==> src/rtl/nms_frame_sequencer.sv <==
// Frame sequencer in front of the NMS stage: primes a zero row, streams the frame with zero
// substitution on source underrun, flushes the NMS pipeline and tags each decision with (x,y).
module nms_frame_sequencer #(
   parameter int WIDTH   = 640,
   parameter int HEIGHT  = 480,
   parameter int NMS_LAT = 644
) (
   input  logic                       i_clk,
   input  logic                       i_rst_n,
   input  logic                       i_start,
   input  logic                       s_valid,
   output logic                       s_ready,
   input  logic [7:0]                 s_score,
   input  logic                       s_flag,
   input  logic [9:0]                 s_depth,
   output logic                       nms_valid,
   output logic [7:0]                 nms_score,
   output logic                       nms_flag,
   output logic [9:0]                 nms_depth,
   input  logic [7:0]                 nms_o_score,
   input  logic                       nms_o_flag,
   input  logic [9:0]                 nms_o_depth,
   output logic                       m_valid,
   output logic                       m_flag,
   output logic [7:0]                 m_score,
   output logic [9:0]                 m_depth,
   output logic [$clog2(WIDTH)-1:0]   m_x,
   output logic [$clog2(HEIGHT)-1:0]  m_y,
   output logic                       m_last,
   output logic                       o_busy,
   output logic                       o_done,
   output logic                       o_underrun,
   output logic [15:0]                o_kp_count
);

   localparam int NPIX = WIDTH * HEIGHT;
   localparam int CNTW = $clog2(NPIX + NMS_LAT + 1);
   localparam int XW   = $clog2(WIDTH);
   localparam int YW   = $clog2(HEIGHT);

   localparam logic [CNTW-1:0] PRIME_LAST = CNTW'(WIDTH - 1);
   localparam logic [CNTW-1:0] RUN_LAST   = CNTW'(NPIX - 1);
   localparam logic [CNTW-1:0] FLUSH_LAST = CNTW'(NPIX + NMS_LAT - 1);
   localparam logic [CNTW-1:0] CAP_FIRST  = CNTW'(NMS_LAT - 1);
   localparam logic [CNTW-1:0] CAP_LAST   = CNTW'(NPIX + NMS_LAT - 2);
   localparam logic [XW-1:0]   X_LAST     = XW'(WIDTH - 1);
   localparam logic [YW-1:0]   Y_LAST     = YW'(HEIGHT - 1);

   typedef enum logic [2:0] {
      IDLE,
      PRIME,
      RUN,
      FLUSH,
      DONE
   } state_t;

   state_t            state_q, state_d;
   logic [CNTW-1:0]   cnt_q, cnt_d;
   logic [XW-1:0]     x_q, x_d;
   logic [YW-1:0]     y_q, y_d;
   logic              underrun_q, underrun_d;
   logic [15:0]       kpCount_q, kpCount_d;
   logic              passPix;
   logic              capture;

   logic              mValid_q, mFlag_q, mLast_q;
   logic [7:0]        mScore_q;
   logic [9:0]        mDepth_q;
   logic [XW-1:0]     mX_q;
   logic [YW-1:0]     mY_q;

   assign s_ready   = (state_q == RUN);
   assign nms_valid = (state_q == PRIME) || (state_q == RUN) || (state_q == FLUSH);
   assign passPix   = s_ready && s_valid;
   assign nms_score = passPix ? s_score : 8'd0;
   assign nms_flag  = passPix && s_flag;
   assign nms_depth = passPix ? s_depth : 10'd0;

   // cnt_q runs on from RUN into FLUSH, so decision k sits on the NMS outputs at cnt_q == k+NMS_LAT-1.
   assign capture = ((state_q == RUN) || (state_q == FLUSH)) &&
                    (cnt_q >= CAP_FIRST) && (cnt_q <= CAP_LAST);

   always_comb begin
      state_d    = state_q;
      cnt_d      = cnt_q;
      x_d        = x_q;
      y_d        = y_q;
      underrun_d = underrun_q;
      kpCount_d  = kpCount_q;
      unique case (state_q)
         IDLE: begin
            if (i_start) begin
               state_d    = PRIME;
               cnt_d      = '0;
               x_d        = '0;
               y_d        = '0;
               underrun_d = 1'b0;
               kpCount_d  = 16'd0;
            end
         end
         PRIME: begin
            if (cnt_q == PRIME_LAST) begin
               state_d = RUN;
               cnt_d   = '0;
            end else begin
               cnt_d = cnt_q + 1'b1;
            end
         end
         RUN: begin
            cnt_d = cnt_q + 1'b1;
            if (!s_valid) begin
               underrun_d = 1'b1;
            end
            if (cnt_q == RUN_LAST) begin
               state_d = FLUSH;
            end
         end
         FLUSH: begin
            if (cnt_q == FLUSH_LAST) begin
               state_d = DONE;
               cnt_d   = '0;
            end else begin
               cnt_d = cnt_q + 1'b1;
            end
         end
         DONE: begin
            state_d = IDLE;
         end
         default: begin
            state_d = IDLE;
         end
      endcase
      if (capture) begin
         if (x_q == X_LAST) begin
            x_d = '0;
            y_d = (y_q == Y_LAST) ? '0 : y_q + 1'b1;
         end else begin
            x_d = x_q + 1'b1;
         end
         if (nms_o_flag && (kpCount_q != 16'hFFFF)) begin
            kpCount_d = kpCount_q + 1'b1;
         end
      end
   end

   always_ff @(posedge i_clk or negedge i_rst_n) begin
      if (!i_rst_n) begin
         state_q    <= IDLE;
         cnt_q      <= '0;
         x_q        <= '0;
         y_q        <= '0;
         underrun_q <= 1'b0;
         kpCount_q  <= 16'd0;
      end else begin
         state_q    <= state_d;
         cnt_q      <= cnt_d;
         x_q        <= x_d;
         y_q        <= y_d;
         underrun_q <= underrun_d;
         kpCount_q  <= kpCount_d;
      end
   end

   always_ff @(posedge i_clk or negedge i_rst_n) begin
      if (!i_rst_n) begin
         mValid_q <= 1'b0;
         mFlag_q  <= 1'b0;
         mScore_q <= 8'd0;
         mDepth_q <= 10'd0;
         mX_q     <= '0;
         mY_q     <= '0;
         mLast_q  <= 1'b0;
      end else begin
         mValid_q <= capture;
         mFlag_q  <= capture && nms_o_flag;
         mScore_q <= (capture && nms_o_flag) ? nms_o_score : 8'd0;
         mDepth_q <= (capture && nms_o_flag) ? nms_o_depth : 10'd0;
         mX_q     <= capture ? x_q : '0;
         mY_q     <= capture ? y_q : '0;
         mLast_q  <= capture && (x_q == X_LAST) && (y_q == Y_LAST);
      end
   end

   assign m_valid    = mValid_q;
   assign m_flag     = mFlag_q;
   assign m_score    = mScore_q;
   assign m_depth    = mDepth_q;
   assign m_x        = mX_q;
   assign m_y        = mY_q;
   assign m_last     = mLast_q;
   assign o_busy     = (state_q != IDLE);
   assign o_done     = (state_q == DONE);
   assign o_underrun = underrun_q;
   assign o_kp_count = kpCount_q;

endmodule

==> config.mk <==
export PLATFORM = asap7
export DESIGN_NAME = nms_frame_sequencer
export DESIGN_NICKNAME = d
export VERILOG_FILES = /design/src/rtl/nms_frame_sequencer.sv
export SDC_FILE = /design/constraint.sdc
export NUM_CORES = 1
export LEC_CHECK = 0
export ABC_AREA = 0
export BUFFER_PORTS_ARGS = -buffer_cell BUFx2_ASAP7_75t_R
export CAP_MARGIN = 20
export CORE_MARGIN = 2
export CORE_UTILIZATION = 56
export CORNER = TC
export CTS_CLUSTER_DIAMETER = 50
export DETAILED_ROUTE_END_ITERATION = 10
export PLACE_DENSITY = 0.82
export SYNTH_ARGS = -nofsm -noshare
export SYNTH_HDL_FRONTEND = slang
export SYNTH_SLANG_ARGS = --single-unit
==> constraint.sdc <==
# times in ps, capacitances in fF
create_clock -name i_clk -period 382 [get_ports i_clk]
set_input_delay 76.4 -clock i_clk [delete_from_list [all_inputs] [get_ports i_clk]]
set_output_delay 76.4 -clock i_clk [all_outputs]
set_load 1 [all_outputs]
==> summary.md, run 1 <==
| Metric | Value |
|---|---|
| Switching Share | 0.400 |
| Fin area | slightly above 90 µm² |
| Die height | ~15 µm |
| Vias after detailed routing | around 5,400 |
| Clk Latency, worst-skew pair | 66 ps |
| Final net count | a little under 800 |
| Final wirelength | between 1500 and 2000 µm |
| Primary FF master, synth | DFFASRHQNx1 |
| Placed Cells | slightly above 800 |
| Required time of the worst setup path | between 400 and 500 ps |
| Register area | 37.1 µm² |
| Final setup viols | 0 |
| Cell variety after synth | 37 |
| Vias in the first global route | 5,098 |
| Gr usage total | 0.0769 |
| Worst path bufs/invs | 3 |
| Setup WS pre-CTS | ~10 ps |
| CP most frequent cell | BUFx3 |
| PnR worst setup slack | 13.3 ps |
| First-pass GRT wire length | ~2500 µm |
| Worst vdd ir | 2410 µV |
| DRT iter0 DRCs | between 100 and 150 |
| Avg WL per Cell | around 1.8 µm |
| Largest net degree at the start of global routing | 61 |
| Max stage delay cell, worst path | DFFASRHQNx1 |
| Setup CP Type | flip-flop to flip-flop |
| Area of the multi-input gates | around 30 µm² |
| Clock tree sinks | between 90 and 100 |
| Final worst clock skew | about 4.5 ps |
| Slew HR | 0.577 |
| Yosys Warn Count | 1 |
| H-tree Lvls | 3 |
| Cell Area, Placed | approximately 89 µm² |
| DRC Markers | 0 |
| RSZ-0062 raised after global routing | no |
| CP arrival | 418 ps |
| Pre-Repair DR Iteration Count | 4 |
| CTS tree | done |
| Setup TNS | 0 ps |
| Clock transition at path regs | approximately 26 ps |
| Number of buffers created by CTS | 9 |
| Die area | about 240 µm² |
| Maximum clock frequency | between 2000 and 3000 MHz |
| Post-synthesis async set-or-reset flop share | 1.00 |
| GP Congestion | approximately 0.54 |
| Minimum clock period | between 300 and 400 ps |
| Netlist Area Pre-Place | around 73 µm² |
| Run status | finished clean |
| Max Buffers Root-to-Sink | 2 |
| Total power divided by cell area | 6810 nW/µm² |
| Combinational fraction of design power | 0.382 |
| DRT antenna net count | 0 |
| Worst R2R End | o_kp_count[11] |
| Cells on worst reg2reg path | 8 |
| Min-delay worst type | input pin to async pin |
| Sequential-to-total area share from yosys stat | 0.505 |
| Slew @ Worst Pin | approximately 140 ps |
| Core ar. | 126 µm² |
| Net switching power figure | between 200 and 250 µW |
| Fin cells | around 840 |
| Final hold viol count | 0 |
| CP Launch Point | cnt_q[10] |
| Total power | 621 µW |
| Synthesized area per cell | approximately 0.14 µm² |
| Fillers | 635 |
| Diodes inserted | 0 |
| HPWL Detailed | 1200 µm |
| Synth Register Bits | 98 |
| Clk pwr share | 0.270 |
| CP Capture Type | flip-flop |
| DIE WIDTH | between 15 and 20 µm |
| CP delay by family, top | simple AND/OR/NAND/NOR gates |
| PortBufs | roughly 120 |
| GR Overflow Total | 0 |
| Critical R2R Launch | cnt_q[10] |
| Leakage | 0.0708 µW |
| Worst path max stage delay | ~79 ps |
| Critical-path maximum fanout | 20 |
| Io pins | between 100 and 150 |
| Post-Syn Instances | between 500 and 600 |
| Max_cap viols | 0 |
| Final period utilization | 0.965 |
| Avg Vias per Cell | 6.49 |
| Clock root cell | BUFx4 |
| Area growth from synthesis to layout | 24.2% |
| Sequential power share | 0.348 |
| Initial Util | 0.583 |
| Int Pwr | 373 µW |
| Cell row count | 41 |
| Slew Limit Fails | 0 |
| Share of cells above drive strength 1 | 0.320 |
| Crit start category | flip-flop |
| Cts-stage hold buffer count | 0 |
| CP Cell Sequence | INVx1 > OR4x1 > OA211x2 > NOR2x2 > BUFx3 > AND3x1 > BUFx3 > AO32x1 |
| Reg2Reg Setup Slack | between 10 and 15 ps |
## cells by family (layout without fill, tap and decap cells)
logic type,count (synthesis),in the layout,synth area share
DFF,98,98,0.505
xor gates and xnor gates,9,9,0.0196
other,1,98,0.000595
buffers and inverters,116,256,0.0815
and+or+nand+nor,203,203,0.256
AOI/OAI and AO/OA,92,92,0.137
## cells in the mapped netlist (6+ instances only)
library cell,instances,share of area
AO21x1,31,0.037
NAND2x1,19,0.023
AOI21x1,8,0.013
DFFASRHQNx1,98,0.51
AND2x2,33,0.039
BUFx2,15,0.015
OR5x1,6,0.0095
INVx1,92,0.055
OR4x1,11,0.015
OA21x2,13,0.018
OAI21x1,22,0.035
OR3x1,25,0.030
AO32x1,7,0.011
AND3x1,65,0.077
OR2x2,10,0.012
NOR2x1,18,0.021
## power by group through the flow
stage	combinational (µW)	clock [µW]	sequential, µW
3_3_place_gp	230	0	221
5_1_grt	250	179	218
3_5_place_dp	234	0	222
6_report	237	168	216
4_1_cts	235	169	216
2_1_floorplan	182	0	217
## timing repair
action,in CTS,in global routing
setup endpoints to repair,19,10
resized for setup,1,1
pin swaps,0,1
setup buffers,0,4
hold endpoints to repair,0,0
## metal layers
| layer | global-route usage | wire length (µm) |
|---|---|---|
| M2 | 0.151 | 473 |
| M3 | 0.167 | 809 |
| M4 | 0.0246 | 129 |
| M5 | 0.0326 | 104 |
| M6 | 0 | 0 |
| M7 | 0 | 0 |
## how the worst max path moves through the flow
stage	to	slack [ps]	depth (start not counted)
2_1_floorplan	cnt_q[18]	26	7
3_3_place_gp	o_kp_count[1]	17	7
3_5_place_dp	o_kp_count[1]	10	7
4_1_cts	o_kp_count[1]	4	7
5_1_grt	nms_score[4]	2	4
6_report	o_kp_count[11]	13	8
## registers in the layout (all words and copies together), names as in the netlist, 3 cells and up
signal,flops
cnt_q,19
m_x,10
y_q,9
x_q,10
state_q,3
m_score,8
m_depth,10
o_kp_count,16
m_y,9
## metrics by stage
step | hold WS (ps) | utilization
after floorplan | 55.2 | -
after global placement | 59.8 | 0.707
after detailed placement | 60.8 | 0.707
after CTS | 23.7 | 0.721
after global routing | 17.4 | 0.724
final | 19.5 | 0.724
## area by class of cell
type                       count  area share
tie                           98      0.0469
sequential                    98       0.407
multi-input combinational    304       0.332
timing repair buffer         147       0.125
clock inverter                 1     0.00112
inverter                      93      0.0447
tap                           82      0.0262
clock buffer                  15      0.0171
## layout by cell type, fill, tap and decap left out, drive strengths merged
master / n
INV: 94
NAND3: 2
TIEHI: 98
OA21: 13
BUF: 162
AND5: 1
AO221: 2
DFFASRHQN: 98
OR2: 10
OAI21: 22
AND4: 5
NOR2: 19
OR5: 6
AO211: 1
OA31: 1
OR3: 26
AO21: 31
AO32: 7
OR4: 11
XOR2: 4
OA211: 4
OAI22: 2
AND3: 65
AOI221: 1
XNOR2: 5
AOI21: 8
NOR3: 3
AND2: 35
NAND2: 20
(Power assumes the default switching activity.)
==> run 2: changes to the inputs <==
--- a/config.mk
+++ b/config.mk
@@ -5,11 +5,11 @@
 export SDC_FILE = /design/constraint.sdc
 export NUM_CORES = 1
 export LEC_CHECK = 0
-export ABC_AREA = 0
+export ABC_AREA = 1
 export BUFFER_PORTS_ARGS = -buffer_cell BUFx2_ASAP7_75t_R
 export CAP_MARGIN = 20
-export CORE_MARGIN = 2
-export CORE_UTILIZATION = 56
+export CORE_MARGIN = 0.5
+export CORE_UTILIZATION = 57
 export CORNER = TC
 export CTS_CLUSTER_DIAMETER = 50
 export DETAILED_ROUTE_END_ITERATION = 10
==> run 2 against run 1 <==
Compared with the run above: via count grew 9.3%; non-clock buffer count decreased by 15; utilization decreased by 3.0 points; total power fell by 34%; sequential power fell by 4%; maximum frequency fell by 0.13%; largest cell class is now multi-input combinational cells; critical path depth down 3; die area decreased by 26%.
==> summary.md, run 2 <==
| Metric | Value |
|---|---|
| Total power divided by cell area | ~4000 nW/µm² |
| Avg Vias per Cell | around 6.3 |
| Share of cells above drive strength 1 | 0.262 |
| Largest net degree at the start of global routing | 99 |
| CTS tree | done |
| Post-Syn Instances | between 600 and 700 |
| PnR worst setup slack | about 13 ps |
| Vias after detailed routing | 5,942 |
| Critical path depth in cells | 5 |
| Adder-cell share of the synthesized area | 0 |
| Post-synthesis async set-or-reset flop share | 1.00 |
| Diodes inserted | 0 |
| M2 usage | 0.232 |
| Largest register by flop count | cnt_q |
| Largest area contributor in the netlist | DFFASRHQNx1 |
| Placed Cells | 921 |
| Core ar. | between 100 and 150 µm² |
| Reg2Reg Setup Slack | roughly 27 ps |
| Clock tree sinks | 98 |
| Commonest non-fill, non-tap cells in the layout | 120 x BUFx2, 109 x INVx1, 98 x DFFASRHQNx1, 98 x TIEHIx1, 84 x NOR2x1 |
| DIE WIDTH | 13.3 µm |
| Number of buffers created by CTS | 9 |
| Max stage delay cell, worst path | DFFASRHQNx1 |
| Worst path max stage delay | just over 80 ps |
| Critical-path maximum fanout | 20 |
| XOR/XNOR share of the synthesized area | 0.0520 |
| Top-count cell post-synth | INVx1 |
| Gr usage total | 0.109 |
| Area growth from synthesis to layout | 19.6% |
| Commonest non-fill, non-tap cell in the layout | BUFx2 |
| Crit start category | flip-flop |
| M4 routed WL | around 110 µm |
| Initial Util | 0.580 |
| Final wirelength | about 1500 µm |
| HPWL Detailed | about 1200 µm |
| Synthesized area per cell | around 0.14 µm² |
| Worst vdd ir | 1970 µV |
| CP delay by family, top | simple AND/OR/NAND/NOR gates |
| Required time of the worst setup path | approximately 310 ps |
| H-tree Lvls | 3 |
| Final hold slack | 17.7 ps |
| Total power | between 400 and 500 µW |
| Clock transition at path regs | ~33 ps |
| GR Overflow Total | 0 |
| Top cell type's share of synthesized area | 0.430 |
| Die height | about 13 µm |
| Sequential-to-total area share from yosys stat | 0.430 |
| Worst hold endpoint | m_depth[5] |
| Compound-Gate Fraction of Synth Area | 0.117 |
| PortBufs | 121 |
| Io pins | ~120 |
| Final setup viols | 0 |
| Primary FF master, synth | DFFASRHQNx1 |
| Grt M4 use | 0.0231 |
| Avg WL per Cell | approximately 1.6 µm |
| Die area | around 180 µm² |
| Cells on worst reg2reg path | 10 |
| Hold depth | 2 |
| Fin cells | around 940 |
| Setup TNS | 0 ps |
| Worst path bufs/invs | 2 |
| Synth Register Bits | 98 |
| Setup WS pre-CTS | 35.4 ps |
| Slew HR | 0.390 |
| Leakage | a little under 0.09 µW |
| Worst R2R End | y_q[1] |
| Max_cap viols | 0 |
| Commonest cells in the netlist | 109 x INVx1, 98 x DFFASRHQNx1, 84 x NOR2x1, 65 x AND3x1, 55 x NAND2x1 |
| CP Cell Sequence | NAND2x2 > NOR2x1 > BUFx4f > AND3x1 > BUFx2 |
| WL M2 | 517 µm |
| Synth top area cells | DFFASRHQNx1 43%, NOR2x1 8.5%, OAI21x1 7.2%, AND3x1 6.6%, NAND2x1 5.6% |
| GP Congestion | between 0.6 and 0.7 |
| Final hold viol count | 0 |
| Largest family of logic cells by synthesized area | simple AND/OR/NAND/NOR gates |
| DRC Markers | 0 |
| Cell variety after synth | 33 |
| DRT antenna net count | 0 |
| Slew @ Worst Pin | around 200 ps |
| Clk Latency, worst-skew pair | 69 ps |
| Minimum clock period | roughly 370 ps |
| Yosys Warn Count | 1 |
| Final worst clock skew | 5.47 ps |
| Slew Limit Fails | 0 |
| Cts-stage hold buffer count | 0 |
| Max Buffers Root-to-Sink | 2 |
| Run status | finished clean |
| Netlist Area Pre-Place | roughly 86 µm² |
| M3 routed WL | 826 µm |
| Setup CP Type | flip-flop to primary output |
| Cell row count | 45 |
| First-pass GRT wire length | 2530 µm |
| Final period utilization | 0.966 |
| Critical R2R Launch | cnt_q[10] |
| Vias in the first global route | roughly 5,700 |
| DRT iter0 DRCs | 86 |
| Final net count | between 800 and 900 |
| CP Capture Type | primary output |
| Maximum clock frequency | around 2700 MHz |
| CP Launch Point | state_q[0] |
| Min-delay worst type | input pin to flip-flop |
| Simple-Gate Fraction of Synth Area | 0.313 |
| Pre-Repair DR Iteration Count | 3 |
| Clock root cell | BUFx4 |
| RSZ-0062 raised after global routing | no |
| CP arrival | roughly 300 ps |
| GRT busiest layer | M3 |
| Hold Startpoint | nms_o_depth[5] |
| M3 global-route usage | 0.239 |
| Largest register FFs | 19 |
run 2: cells by family after synthesis:
| group | after synthesis |
|---|---|
| other | 1 |
| AOI/OAI and AO/OA | 86 |
| buffers and inverters | 141 |
| xor gates and xnor gates | 28 |
| and+or+nand+nor | 271 |
| DFF | 98 |
run 2: power breakdown:
group	internal, µW	leakage (µW)	switching, µW
logic	6.24	0.0702	16.9
registers	207	0.0169	0
clock network	64.9	0.00224	117
total	278	0.0893	134
run 2: what timing repair did:
action,in CTS,in global routing
gates cloned,0,0
endpoints found under the hold margin,0,0
setup endpoints to repair,19,18
gates resized for setup,0,1
setup buffers,1,0
run 2: area by class of cell:
| cell class | instances | area (µm²) |
|---|---|---|
| Clock buffer | 10 | 1.12 |
| Inverter | 119 | 5.37 |
| Sequential cell | 98 | 37.1 |
| Clock inverter | 6 | 1.09 |
| Timing Repair Buffer | 132 | 10.1 |
| Tie cell | 98 | 4.29 |
| Multi-Input combinational cell | 385 | 41.6 |
| Tap cell | 90 | 2.62 |
| Fill cell | 787 | 45.7 |
run 2: layer usage:
metal / vias to the layer above / part of all wire
M1: 2275 / -
M2: 3266 / 0.34
M3: 297 / 0.54
M4: 104 / 0.074
M5: 0 / 0.043
M6: 0 / 0
M7: - / 0
run 2: worst max-delay path by stage:
| stage | slack, ps | endpoint |
|---|---|---|
| 2_1_floorplan | 64 | y_q[4] |
| 3_3_place_gp | 46 | y_q[5] |
| 3_5_place_dp | 35 | y_q[1] |
| 4_1_cts | 8 | nms_score[2] |
| 5_1_grt | 1 | nms_depth[0] |
| 6_report | 13 | nms_score[2] |
run 2: through the flow:
step	cell area (µm²)	utilization
final	103	0.693
after global routing	103	0.693
after CTS	103	0.693
after detailed placement	101	0.678
after global placement	101	0.678
after floorplan	90.6	-
==> run 3: changes to the inputs <==
--- a/config.mk
+++ b/config.mk
@@ -9,11 +9,11 @@
 export BUFFER_PORTS_ARGS = -buffer_cell BUFx2_ASAP7_75t_R
 export CAP_MARGIN = 20
 export CORE_MARGIN = 0.5
-export CORE_UTILIZATION = 57
+export CORE_UTILIZATION = 62
 export CORNER = TC
 export CTS_CLUSTER_DIAMETER = 50
 export DETAILED_ROUTE_END_ITERATION = 10
-export PLACE_DENSITY = 0.82
+export PLACE_DENSITY = 0.88
 export SYNTH_ARGS = -nofsm -noshare
 export SYNTH_HDL_FRONTEND = slang
 export SYNTH_SLANG_ARGS = --single-unit
==> constraint.sdc (replaced) <==
# times in ps, capacitances in fF
create_clock -name i_clk -period 440 [get_ports i_clk]
set_input_delay 88 -clock i_clk [delete_from_list [all_inputs] [get_ports i_clk]]
set_output_delay 88 -clock i_clk [all_outputs]
set_load 1 [all_outputs]
==> run 3 against run 2 <==
Compared with the run above: sequential power shrank 13%; clock skew down 0.73 ps; via count decreased by 1.3%; sequential share of layout area rose by 0.22 points; register-to-register slack improved by 31 ps; final area is 0.61% lower; utilization grew 6.1 points; setup slack improved by 12 ps; largest power group unchanged; highest routed layer unchanged.
==> summary.md, run 3 (same netlist as run 2, synthesis figures left out) <==
| Metric | Value |
|---|---|
| Run status | finished clean |
| Max_cap viols | 0 |
| Min-delay worst type | input pin to flip-flop |
| Share of cells above drive strength 1 | 0.260 |
| Critical R2R Launch | cnt_q[14] |
| Required time of the worst setup path | ~350 ps |
| Post-CTS sizing | 0 |
| Maximum clock frequency | between 2000 and 2500 MHz |
| Io pins | between 100 and 150 |
| Hold Startpoint | nms_o_depth[7] |
| Cells on worst reg2reg path | 10 |
| Total power | 351 µW |
| Largest register by flop count | cnt_q |
| GR Overflow Total | 0 |
| Vias in the first global route | 5,755 |
| Leakage | between 0.08 and 0.09 µW |
| RSZ-0062 raised after global routing | no |
| Reg2Reg Setup Slack | 58 ps |
| Core ar. | ~140 µm² |
| Diodes inserted | 0 |
| Area growth from synthesis to layout | 18.9% |
| Avg WL per Cell | 1.59 µm |
| Final period utilization | 0.943 |
| M3 routed WL | 816 µm |
| First-pass GRT wire length | 2510 µm |
| WL M2 | between 400 and 500 µm |
| Fin cells | around 930 |
| Number of buffers created by CTS | 9 |
| Crit start category | flip-flop |
| DIE WIDTH | about 13 µm |
| Hold depth | 2 |
| Max Buffers Root-to-Sink | 2 |
| Setup CP Type | flip-flop to primary output |
| Largest net degree at the start of global routing | 54 |
| Cell row count | 43 |
| Worst vdd ir | 2160 µV |
| Commonest non-fill, non-tap cells in the layout | 121 x BUFx2, 109 x INVx1, 98 x DFFASRHQNx1, 98 x TIEHIx1, 84 x NOR2x1 |
| Placed Cells | 916 |
| Final net count | ~900 |
| Clock tree sinks | 98 |
| CP arrival | 327 ps |
| Die height | 12.8 µm |
| Largest register FFs | 19 |
| Clock transition at path regs | around 28 ps |
| Final hold viol count | 0 |
| DRC Markers | 0 |
| Critical-path maximum fanout | 22 |
| H-tree Lvls | 3 |
| Gr usage total | 0.117 |
| DRT iter0 DRCs | 65 |
| PortBufs | 121 |
| Final worst clock skew | approximately 4.7 ps |
| Setup TNS | 0 ps |
| Avg Vias per Cell | between 6 and 7 |
| Slew HR | 0.492 |
| CP Capture Type | primary output |
| Slew @ Worst Pin | 162 ps |
| Die area | approximately 160 µm² |
| Slew Limit Fails | 0 |
| Clock root cell | BUFx4 |
| Max stage delay cell, worst path | DFFASRHQNx1 |
| Post-CTS setup buffers | 0 |
| DRT antenna net count | 0 |
| Initial Util | 0.635 |
| Worst path max stage delay | ~91 ps |
| Vias after detailed routing | 5,862 |
| M4 routed WL | around 140 µm |
| CTS tree | done |
| GP Congestion | about 0.57 |
| CP Cell Sequence | NAND2x2 > NOR2x1 > AND3x1 > BUFx2 |
| Total power divided by cell area | 3420 nW/µm² |
| Cts-stage hold buffer count | 0 |
| Minimum clock period | around 420 ps |
| Pre-Repair DR Iteration Count | 4 |
| Clk Latency, worst-skew pair | 66 ps |
| Worst hold endpoint | m_depth[7] |
| Final wirelength | approximately 1500 µm |
| Worst R2R End | x_q[1] |
| Final setup viols | 0 |
| Fillers | roughly 650 |
| HPWL Detailed | roughly 1200 µm |
| Commonest non-fill, non-tap cell in the layout | BUFx2 |
-- run 3: cell types whose count changed in the layout (fill, tap and decap cells not counted) --
cell          change
BUFx10            -1
BUFx2             +1
BUFx3             -1
BUFx4f            -1
BUFx6f            +1
BUFx8             +1
CKINVDCx6p67      -1
INVx3             +1
INVx4             -1
INVx5             -1
INVx6             +1
INVx8             -1
-- run 3: layout make-up --
type / instances / area, µm² / share of cell area
clock buffers: 12 / 1.37 / 0.0134
clock inverters: 4 / 0.598 / 0.00582
inverters: 119 / 5.37 / 0.0523
multi-input cells: 385 / 41.6 / 0.405
flip-flops and latches: 98 / 37.1 / 0.362
well taps: 86 / 2.51 / 0.0244
tie cells: 98 / 4.29 / 0.0418
repair buffers: 130 / 9.80 / 0.0954
-- run 3: worst max path at each step --
stage | cells past startpoint | endpoint | slack, ps | start
floorplan | 10 | y_q[4] | 122 | cnt_q[14]
global placement | 10 | m_depth[1] | 76 | cnt_q[8]
detailed placement | 10 | m_depth[3] | 66 | cnt_q[8]
CTS | 4 | nms_depth[1] | 24 | state_q[2]
global route | 4 | nms_depth[9] | 14 | state_q[2]
finish | 4 | nms_score[5] | 25 | state_q[2]
-- run 3: power breakdown --
part           internal, µW  switching, µW
Sequential              180              0
Combinational          5.24           14.7
Clock                  61.6           89.4
-- run 3: critical path, delay by kind of cell (launching register included) --
| kind | cells | cell delay [ps] |
|---|---|---|
| flip-flops | 1 | 90 |
| buffers and inverters | 1 | 20 |
| AND/OR/NAND/NOR | 3 | 145 |
-- run 3: through the flow --
step           area [µm²]  hold WS [ps]  setup WS (ps)  utilization
6_report              103          34.1           24.9        0.755
3_3_place_gp          101          61.1           76.4        0.740
3_5_place_dp          101          62.5           66.2        0.740
2_1_floorplan        90.6          58.9            122            -
4_1_cts               103          31.9           23.5        0.755
5_1_grt               103          28.8           14.0        0.755
-- run 3: metal layers --
metal,global-route usage,up-vias,part of all wire
M1,-,2271,-
M2,0.241,3126,0.31
M3,0.258,365,0.55
M4,0.0254,100,0.094
M5,0.0437,0,0.047
M6,0,0,0
M7,0,-,0
